===== src/rtl/ptw_arb.sv =====
// Page-table-walk arbiter: round-robin grants one TLB channel at a time, runs a fixed-latency
// walk and returns a translated PPN (or a fault) to the served channel.
module ptw_arb #(
  parameter int          NUM_CH      = 2,
  parameter int          VA_WIDTH    = 20,
  parameter int          PPN_WIDTH   = 8,
  parameter int          PTW_LATENCY = 3,
  parameter logic [31:0] PPN_OFFSET  = 32'd0,
  parameter logic [63:0] VA_LIMIT    = (64'd1 << VA_WIDTH) - 64'd1
) (
  input  logic                         clk,
  input  logic                         rst_n,
  input  logic [NUM_CH-1:0]            req,
  input  logic [NUM_CH*VA_WIDTH-1:0]   req_va,
  input  logic                         flush,
  output logic [NUM_CH-1:0]            req_grant,
  output logic [NUM_CH-1:0]            resp_valid,
  output logic [PPN_WIDTH-1:0]         resp_ppn,
  output logic                         resp_fault,
  output logic                         busy,
  output logic [15:0]                  walk_count
);

  localparam int IDX_W = (NUM_CH > 1) ? $clog2(NUM_CH) : 1;
  localparam int CNT_W = (PTW_LATENCY > 1) ? $clog2(PTW_LATENCY) : 1;
  localparam logic [CNT_W-1:0] C_CNT_INIT = CNT_W'(PTW_LATENCY - 1);
  localparam logic [PPN_WIDTH-1:0] C_OFFSET = PPN_OFFSET[PPN_WIDTH-1:0];
  // A limit beyond the VA space means no address can fault; saturate it to 2**VA_WIDTH.
  localparam logic [63:0] C_LIMIT_SAT = (VA_LIMIT > (64'd1 << VA_WIDTH)) ? (64'd1 << VA_WIDTH) : VA_LIMIT;
  localparam logic [VA_WIDTH:0] C_LIMIT = C_LIMIT_SAT[VA_WIDTH:0];

  typedef enum logic [1:0] {
    S_IDLE = 2'd0,
    S_WALK = 2'd1,
    S_RESP = 2'd2
  } state_t;

  state_t                  r_state;
  logic [CNT_W-1:0]        r_cnt;
  logic [IDX_W-1:0]        r_rr_ptr;
  logic [NUM_CH-1:0]       r_served;
  logic [VA_WIDTH-1:0]     r_va;
  logic [IDX_W-1:0]        r_idx;
  logic [NUM_CH-1:0]       r_req_grant;
  logic [NUM_CH-1:0]       r_resp_valid;
  logic [PPN_WIDTH-1:0]    r_resp_ppn;
  logic                    r_resp_fault;
  logic                    r_busy;
  logic [15:0]             r_walk_count;

  logic [VA_WIDTH-1:0]     w_va_arr [NUM_CH];
  logic [NUM_CH-1:0]       w_elig;
  logic                    w_found;
  logic [IDX_W-1:0]        w_sel;
  logic [NUM_CH-1:0]       w_sel_oh;
  logic [NUM_CH-1:0]       w_idx_oh;
  logic [IDX_W-1:0]        w_rr_next;
  logic [PPN_WIDTH-1:0]    w_ppn_sum;
  logic                    w_fault;
  logic [PPN_WIDTH-1:0]    w_ppn;

  function automatic logic [IDX_W-1:0] wrap_idx(input int v);
    return IDX_W'(v % NUM_CH);
  endfunction

  genvar gi;
  generate
    for (gi = 0; gi < NUM_CH; gi++) begin : g_ch
      assign w_va_arr[gi] = req_va[gi*VA_WIDTH +: VA_WIDTH];
      assign w_sel_oh[gi] = (w_sel == IDX_W'(gi));
      assign w_idx_oh[gi] = (r_idx == IDX_W'(gi));
    end
  endgenerate

  // The channel just served is masked for one IDLE cycle so its still-held level is not re-taken.
  assign w_elig = req & ~r_served;

  always_comb begin
    w_found = 1'b0;
    w_sel   = '0;
    for (int k = 0; k < NUM_CH; k++) begin
      if (!w_found && w_elig[wrap_idx(int'(r_rr_ptr) + k)]) begin
        w_found = 1'b1;
        w_sel   = wrap_idx(int'(r_rr_ptr) + k);
      end
    end
  end

  assign w_rr_next = (int'(w_sel) == NUM_CH - 1) ? '0 : w_sel + IDX_W'(1);
  assign w_ppn_sum = r_va[PPN_WIDTH-1:0] + C_OFFSET;
  assign w_fault   = ({1'b0, r_va} >= C_LIMIT);
  assign w_ppn     = w_fault ? '0 : w_ppn_sum;

  always_ff @(posedge clk or negedge rst_n) begin
    if (!rst_n) begin
      r_state      <= S_IDLE;
      r_cnt        <= '0;
      r_rr_ptr     <= '0;
      r_served     <= '0;
      r_va         <= '0;
      r_idx        <= '0;
      r_req_grant  <= '0;
      r_resp_valid <= '0;
      r_resp_ppn   <= '0;
      r_resp_fault <= 1'b0;
      r_busy       <= 1'b0;
      r_walk_count <= '0;
    end else begin
      r_req_grant  <= '0;
      r_resp_valid <= '0;
      case (r_state)
        S_IDLE: begin
          r_served <= '0;
          if (!flush && w_found) begin
            r_state     <= S_WALK;
            r_busy      <= 1'b1;
            r_va        <= w_va_arr[w_sel];
            r_idx       <= w_sel;
            r_cnt       <= C_CNT_INIT;
            r_req_grant <= w_sel_oh;
            r_rr_ptr    <= w_rr_next;
          end
        end
        S_WALK: begin
          if (flush) begin
            r_state <= S_IDLE;
            r_busy  <= 1'b0;
            r_cnt   <= '0;
          end else if (r_cnt != '0) begin
            r_cnt <= r_cnt - CNT_W'(1);
          end else begin
            r_state      <= S_RESP;
            r_resp_valid <= w_idx_oh;
            r_resp_ppn   <= w_ppn;
            r_resp_fault <= w_fault;
            if (r_walk_count != 16'hFFFF) begin
              r_walk_count <= r_walk_count + 16'd1;
            end
          end
        end
        S_RESP: begin
          r_state  <= S_IDLE;
          r_busy   <= 1'b0;
          r_served <= w_idx_oh;
        end
        default: begin
          r_state <= S_IDLE;
          r_busy  <= 1'b0;
        end
      endcase
    end
  end

  assign req_grant  = r_req_grant;
  assign resp_valid = r_resp_valid;
  assign resp_ppn   = r_resp_ppn;
  assign resp_fault = r_resp_fault;
  assign busy       = r_busy;
  assign walk_count = r_walk_count;

endmodule


===== config.mk =====
export PLATFORM = asap7
export DESIGN_NAME = ptw_arb
export DESIGN_NICKNAME = d
export VERILOG_FILES = /design/src/rtl/ptw_arb.sv
export SDC_FILE = /design/constraint.sdc
export NUM_CORES = 1
export LEC_CHECK = 0
export ABC_CLOCK_PERIOD_IN_PS = 400
export BUFFER_PORTS_ARGS = -buffer_cell BUFx2_ASAP7_75t_R
export CORE_ASPECT_RATIO = 1.5
export CORE_MARGIN = 1.5
export CORE_UTILIZATION = 40
export CORNER = TC
export CTS_CLUSTER_DIAMETER = 30
export DETAILED_ROUTE_END_ITERATION = 6
export PLACE_DENSITY_LB_ADDON = 0.15
export SYNTH_ARGS = -nofsm -noshare
export SYNTH_HDL_FRONTEND = slang
export SYNTH_SLANG_ARGS = --single-unit

===== constraint.sdc =====
# times in ps, capacitances in fF
create_clock -name clk -period 400 [get_ports clk]
set_input_delay 120 -clock clk [delete_from_list [all_inputs] [get_ports clk]]
set_output_delay 120 -clock clk [all_outputs]
set_load 2 [all_outputs]

==> impl_metrics.toml, run 1 <==
[hold_path]
whs_path_depth = 1
hp-class = "register to register"

[critical_path]
critPathArrivalTime_ps = 360
path_class = "register to register"
cp_max_fo = 9
cp.required_ps = 444
start_kind = "register"
ff2ff_path_depth = 5
cp-end-kind = "register"

[synthesis]
syn_area_per_cell_um2 = 0.164
synth_cell_types = 30
ys_warn_count = 1
synth_seq_cells = 58
ys_seq_area_frac = 0.570
synth_top_cell_area_share = 0.570
synthCells = 235
synthTopCellsByArea = "DFFASRHQNx1 57%, AO222x2 9.1%, INVx1 6.7%"
synth_top_cell_by_area = "DFFASRHQNx1"
synth_area_um2 = 38.6

[die]
rows = 44
io_pins = 75
fp.dieArea_um2 = 165
fp.dieW_um = 11.0
start_util = 0.406
core_area_um2 = 94.9
die_h_um = 15.0

[detailed_routing]
drtIter0Drc = 96
dr.pass1.iters = 3
num_vias = 2699
drt-total-wl_um = 802
vias_per_cell = 5.78
wire_per_inst_um = 1.72
m2Wirelength_um = 287
drc = 0
route.m4.wl_um = 71
ant_nets = 0
wl_m3_um = 397

[outcome]
outcome = "finished clean"

[sta]
fmax_mhz = 3160
finClkSkew_ps = 4.16
slew_viol_final = 0
maxSlewHeadroom = 0.405
tns_ps = 0
rsz0062_at_grt = "no"
fin_ws_ps = 83.7
setup_viol = 0
hold_viol_final = 0
worstMarginPinSlew_ps = 190
min_period_ps = 316
finalCritPeriodShare = 0.791

[power]
p_total_mw = 0.707
peakVddDrop_v = 0.00256
powerDensity_nw_per_um2 = 14000
leakage_nw = 30.5

[global_routing]
overflow = 0
grt_max_degree = 59
grt_pass1_vias = 2756
gr-usage-all-layers = 0.0615
grt_pass1_wl_um = 1310

[clocking]
cts_tree = "built"
ctsHoldBuffers = 0
postCtsSetupBuffers = 0
clock-sinks = 58
root_buffer = "BUFx4"
htree_levels = 3
numCtsBuffers = 9
cts_buffer_depth = 2
cts-resized-gates = 0
clk_latency_ps = 62
path_clk_slew_ps = 21

[finish]
drive_above_1_share = 0.364
final_common_cell = "BUFx2"
area_growth_pct = 31.5
fill_cells = 545
fin_nets = 419
layout_common_cells = "74 x BUFx2, 59 x INVx1, 58 x DFFASRHQNx1, 58 x TIEHIx1, 20 x AO222x2"
diodes = 0
multi_input_comb_area_um2 = 13.0
seq_area_um2 = 22.0
final_util = 0.534

[placed_design]
dp_hpwl_um = 613
port_buffers = 74
gp_congestion = 0.513
post-place-ws_ps = 37.2

[run]
drv_cap = 0
==> worst max-delay path: stages, from the launching register on <==
cell and delay (ps):
DFFASRHQNx1 70, OR4x1 42, OR5x1 48, OR5x1 52, OAI21x1 50, OA21x2 35
==> per-stage QoR <==
stage | hold WS (ps) | area (µm²) | instances
4_1_cts | 56.8 | 50.7 | 467
3_3_place_gp | 57.6 | 48.8 | 451
3_5_place_dp | 58.2 | 48.8 | 451
5_1_grt | 58.1 | 50.7 | 467
2_1_floorplan | 55.5 | 41.0 | 292
6_report | 55.6 | 50.7 | 467
==> sequential cells by signal (all words and copies together), names as in the netlist <==
name and cells:
r_state 2, r_rr_ptr 1, r_va 20, busy 1, resp_valid 2, r_cnt 2
resp_ppn 8, req_grant 2, walk_count 16, resp_fault 1, r_served 2, r_idx 1
==> report_power, final <==
part           switching [mW]  internal [mW]  total, mW
combinational           0.122          0.127      0.248
clock                  0.0638         0.0806      0.144
sequential             0.0587          0.256      0.315
==> synthesized netlist by cell type <==
cell         instances
AND2x2               7
AND3x1               3
AND4x1               1
AND5x1               1
AO21x1               5
AO222x2             20
AOI21x1              7
AOI22x1              1
BUFx2                8
BUFx3                1
BUFx6f               1
DFFASRHQNx1         58
INVx1               59
INVx2                1
INVx3                1
NAND2x1              3
NAND3x1              1
NOR2x1               4
NOR3x1               1
OA211x2              2
OA21x2               4
OAI21x1              6
OAI22x1              8
OR2x2                1
OR3x1                8
OR4x1                9
OR5x1                6
TIEHIx1              1
XNOR2x1              2
XNOR2x2              5
==> worst paths after layout <==
check	startpoint	end	slack [ps]
worst max-delay path	r_va[0]	resp_fault	84
worst min-delay path	r_va[7]	resp_ppn[7]	56
worst max register to register	r_va[0]	resp_fault	84
worst min register to register	r_va[7]	resp_ppn[7]	56
max in group asynchronous	rst_n	r_va[16]	254
min in group asynchronous	rst_n	walk_count[12]	91
==> routing by layer <==
metal	vias up	share of wire	track usage
M1	1031	-	-
M6	0	0	0
M2	1512	0.36	0.116
M5	0	0.056	0.0287
M4	38	0.089	0.0368
M7	-	0	0
M3	118	0.50	0.121
==> layout make-up <==
class	instances	area share
clock inverters	3	0.00431
multi-input cells	105	0.256
flip-flops and latches	58	0.434
inverters	61	0.0535
tie cells	58	0.0500
clock buffers	13	0.0331
well taps	88	0.0506
repair buffers	81	0.118
==> cell families after synthesis <==
family	Yosys count	share of synthesized area
AO/OA/AOI/OAI	53	0.192
XOR/XNOR	7	0.0299
buffers and inverters	71	0.0915
flip-flops	58	0.570
other	1	0.00113
AND/OR/NAND/NOR	45	0.115
Note: power is estimated with default switching activity, not from simulation.
==> run 2, diff against run 1 <==
--- a/config.mk
+++ b/config.mk
@@ -5,7 +5,7 @@
 export SDC_FILE = /design/constraint.sdc
 export NUM_CORES = 1
 export LEC_CHECK = 0
-export ABC_CLOCK_PERIOD_IN_PS = 400
+export ABC_CLOCK_PERIOD_IN_PS = 290
 export BUFFER_PORTS_ARGS = -buffer_cell BUFx2_ASAP7_75t_R
 export CORE_ASPECT_RATIO = 1.5
 export CORE_MARGIN = 1.5
==> constraint.sdc (replaced) <==
# times in ps, capacitances in fF
create_clock -name clk -period 290 [get_ports clk]
set_input_delay 87 -clock clk [delete_from_list [all_inputs] [get_ports clk]]
set_output_delay 87 -clock clk [all_outputs]
set_load 2 [all_outputs]
==> impl_metrics.toml, run 2 (synthesis gave the netlist of run 1 again) <==
[sta]
maxSlewHeadroom = 0.630
finClkSkew_ps = 3.19
rsz0062_at_grt = "no"
min_period_ps = 280
setup_viol = 0
fmax_mhz = 3570
slew_viol_final = 0
worstMarginPinSlew_ps = 118
finalCritPeriodShare = 0.966
hold_viol_final = 0

[detailed_routing]
dr.pass1.iters = 4
drt-total-wl_um = 809
wire_per_inst_um = 1.63
wl_m3_um = 385
num_vias = 2804
top_layer = "M5"
m2Wirelength_um = 280
drc = 0
vias_per_cell = 5.65
ant_nets = 0
drtIter0Drc = 76
route.m4.wl_um = 85

[critical_path]
cp_max_fo = 7
start_kind = "register"
critPathArrivalTime_ps = 324
path_class = "register to register"
cp.required_ps = 334
cp-end-kind = "register"

[global_routing]
grt_pass1_wl_um = 1310
gr-usage-all-layers = 0.0620
overflow = 0
grt_max_degree = 59
grt_pass1_vias = 2779

[finish]
largest_register_ffs = 20
final_common_cell = "BUFx2"
diodes = 0
area_growth_pct = 39.4
final_util = 0.566
multi_input_comb_area_um2 = 13.0
fin_nets = 449
top_register = "r_va"
fill_cells = 551
seq_area_um2 = 22.0
layout_common_cells = "75 x BUFx2, 59 x INVx1, 58 x DFFASRHQNx1, 58 x TIEHIx1, 31 x BUFx3"
drive_above_1_share = 0.409

[die]
rows = 44
fp.dieArea_um2 = 165
start_util = 0.406
io_pins = 75
die_h_um = 15.0
fp.dieW_um = 11.0
core_area_um2 = 94.9

[placed_design]
dp_hpwl_um = 611
port_buffers = 74
gp_congestion = 0.524

[clocking]
ctsHoldBuffers = 0
clock-sinks = 58
clk_latency_ps = 61
numCtsBuffers = 9
cts-resized-gates = 0
postCtsSetupBuffers = 0
htree_levels = 3
root_buffer = "BUFx4"
cts_buffer_depth = 2
cts_tree = "built"
path_clk_slew_ps = 19

[power]
leakage_nw = 36.0
powerDensity_nw_per_um2 = 19200
p_total_mw = 1.03
peakVddDrop_v = 0.00341

[run]
drv_cap = 0

[hold_path]
hp-class = "input port to asynchronous set/reset pin"

[outcome]
outcome = "finished clean"
## run 2: cell types whose count changed in the layout (fill, tap and decap cells not counted)
cell    change
BUFx6f      +6
INVx3       -3
BUFx3      +24
BUFx10      +1
BUFx2       +1
## run 2: per-layer routing
metal  global-route usage  up-vias
M7                      0        -
M6                      0        0
M5                 0.0373        0
M4                 0.0325       44
M3                  0.119      158
M2                  0.118     1512
M1                      -     1090
## run 2: where the power goes
part | switching (mW) | internal [mW] | total, mW
clock | 0.0818 | 0.125 | 0.207
sequential | 0.0653 | 0.353 | 0.419
combinational | 0.192 | 0.214 | 0.406
## run 2: critical path, cell delays in order (launching register included)
cell,delay (ps)
DFFASRHQNx1,63
OR4x1,41
OR5x1,48
OR5x1,51
OAI21x1,16
BUFx6f,22
OA21x2,22
## run 2: through the flow
step | hold WS (ps) | area, µm² | worst slack (ps) | TNS, ps | instances
2_1_floorplan | 55.5 | 41.0 | 0.167 | 0 | 292
3_3_place_gp | 57.1 | 51.2 | -14.9 | -44.2 | 475
3_5_place_dp | 57.8 | 51.2 | -17.0 | -57.2 | 475
4_1_cts | 47.5 | 53.1 | 3.62 | 0 | 490
5_1_grt | 38.9 | 53.7 | 4.05 | 0 | 496
6_report | 41.0 | 53.7 | 9.75 | 0 | 496
## run 2: path summary, 6_finish.rpt
| path | start | to | slack (ps) | depth (start not counted) |
|---|---|---|---|---|
| setup reg to reg | r_va[16] | resp_fault | 10 | 6 |
| hold reg to reg | r_va[5] | resp_ppn[5] | 57 | 1 |
| max in group asynchronous | rst_n | r_va[18] | 207 | 2 |
| min in group clk | req_va[21] | r_va[1] | 50 | 2 |
| hold / removal | rst_n | walk_count[12] | 41 | 2 |
| setup / recovery | r_va[16] | resp_fault | 10 | 6 |
## run 2: layout make-up
type | instances | area share
Timing Repair Buffer | 111 | 0.167
Inverter | 61 | 0.0505
Clock buffer | 15 | 0.0364
Multi-Input combinational cell | 105 | 0.242
Sequential cell | 58 | 0.409
Tie cell | 58 | 0.0472
Tap cell | 88 | 0.0478
==> run 3, diff against run 2 <==
==> constraint.sdc (replaced) <==
# times in ps, capacitances in fF
create_clock -name clk -period 290 [get_ports clk]
set_input_delay 58 -clock clk [delete_from_list [all_inputs] [get_ports clk]]
set_output_delay 58 -clock clk [all_outputs]
set_load 2 [all_outputs]
==> impl_metrics.toml, run 3 (synthesis gave the netlist of run 1 again) <==
[outcome]
outcome = "finished clean"

[sta]
setup_viol = 0
rsz0062_at_grt = "no"
maxSlewHeadroom = 0.706
min_period_ps = 280
fmax_mhz = 3570
tns_ps = 0
finalCritPeriodShare = 0.965
holdWs_ps = 7.25
worstMarginPinSlew_ps = 94.2
hold_viol_final = 0
finClkSkew_ps = 3.29
slew_viol_final = 0

[detailed_routing]
wl_m3_um = 384
wire_per_inst_um = 1.62
m2Wirelength_um = 282
route.m4.wl_um = 67
drc = 0
num_vias = 2788
drtIter0Drc = 55
drt-total-wl_um = 790
ant_nets = 0
vias_per_cell = 5.72
dr.pass1.iters = 2

[die]
core_area_um2 = 94.9
fp.dieW_um = 11.0
die_h_um = 15.0
io_pins = 75
rows = 44
start_util = 0.406
fp.dieArea_um2 = 165

[critical_path]
cp_cell_sequence = "INVx1 > OR5x2 > INVx3 > AND3x1 > AND2x2 > XNOR2x2"
reg2reg_from = "r_cnt[0]"
max_stage_delay_ps = 73
cp-end-kind = "register"
crit_path_end = "walk_count[2]"
cp.depth = 6
critPathArrivalTime_ps = 323
reg2reg_slack_ps = 10
cp_max_fo = 7
cp.required_ps = 333
start_kind = "register"
crit_buf_inv = 2
cp_slowest_cell = "OR5x2"
path_class = "register to register"
rr_endpoint = "walk_count[2]"
cp-startpoint = "r_cnt[0]"
cp_top_family = "simple AND/OR/NAND/NOR gates"
ff2ff_path_depth = 6

[placed_design]
dp_hpwl_um = 633
gp_congestion = 0.526
port_buffers = 74
place_area_um2 = 50.7
dp_cells = 471

[global_routing]
grt_pass1_vias = 2742
overflow = 0
grt_max_degree = 39
grt_pass1_wl_um = 1320
gr-usage-all-layers = 0.0619

[finish]
layout_common_cells = "75 x BUFx2, 59 x INVx1, 58 x DFFASRHQNx1, 58 x TIEHIx1, 25 x BUFx3"
final_util = 0.556
design_area_um2 = 52.8
area_growth_pct = 36.8
largest_register_ffs = 20
final_common_cell = "BUFx2"
drive_above_1_share = 0.398
fin_nets = 439
diodes = 0
top_register = "r_va"
fin_cells = 487

[clocking]
root_buffer = "BUFx4"
numCtsBuffers = 9
htree_levels = 3
ctsHoldBuffers = 0
cts_tree = "built"
path_clk_slew_ps = 19
clock-sinks = 58
clk_latency_ps = 60
cts_buffer_depth = 2

[hold_path]
hp-class = "input port to asynchronous set/reset pin"

[power]
leakage_nw = 33.7
peakVddDrop_v = 0.00390
powerDensity_nw_per_um2 = 19400

[run]
drv_cap = 0
## run 3: per-layer routing
| layer | GRT usage | part of all wire |
|---|---|---|
| M6 | 0 | 0 |
| M5 | 0.0360 | 0.071 |
| M7 | 0 | 0 |
| M3 | 0.122 | 0.49 |
| M4 | 0.0267 | 0.085 |
| M2 | 0.119 | 0.36 |
## run 3: stage by stage
stage	setup slack [ps]	power (mW)
after global routing	2.58	1.07
after global placement	6.56	0.820
after CTS	5.18	1.03
after detailed placement	2.24	0.824
final	10.1	1.02
after floorplan	0.167	0.690
## run 3: layout make-up
cell class	instances	area, µm²
sequential	58	22.0
fill	557	42.2
tap	88	2.57
tie	58	2.54
inverter	61	2.71
multi-input combinational	105	13.0
clock buffer	16	2.07
timing repair buffer	101	7.87
## run 3: worst min path at each step
| stage | endpoint | from | slack, ps |
|---|---|---|---|
| after floorplan | busy | rst_n | 37 |
| after global placement | resp_ppn[2] | resp_ppn[2] | 58 |
| final | walk_count[12] | rst_n | 7 |
| after CTS | walk_count[12] | rst_n | 6 |
| after detailed placement | resp_ppn[7] | resp_ppn[7] | 58 |
| after global routing | walk_count[12] | rst_n | 5 |
## run 3: report_power, final
part	switching, mW	internal [mW]	total (mW)
logic	0.188	0.204	0.392
registers	0.0664	0.353	0.420
clock network	0.0809	0.130	0.211
total	0.335	0.688	1.02
## run 3: timing repair
item,4_1_cts,5_1_grt
setup buffers,0,0
resized for setup,0,1
setup endpoints to repair,0,1
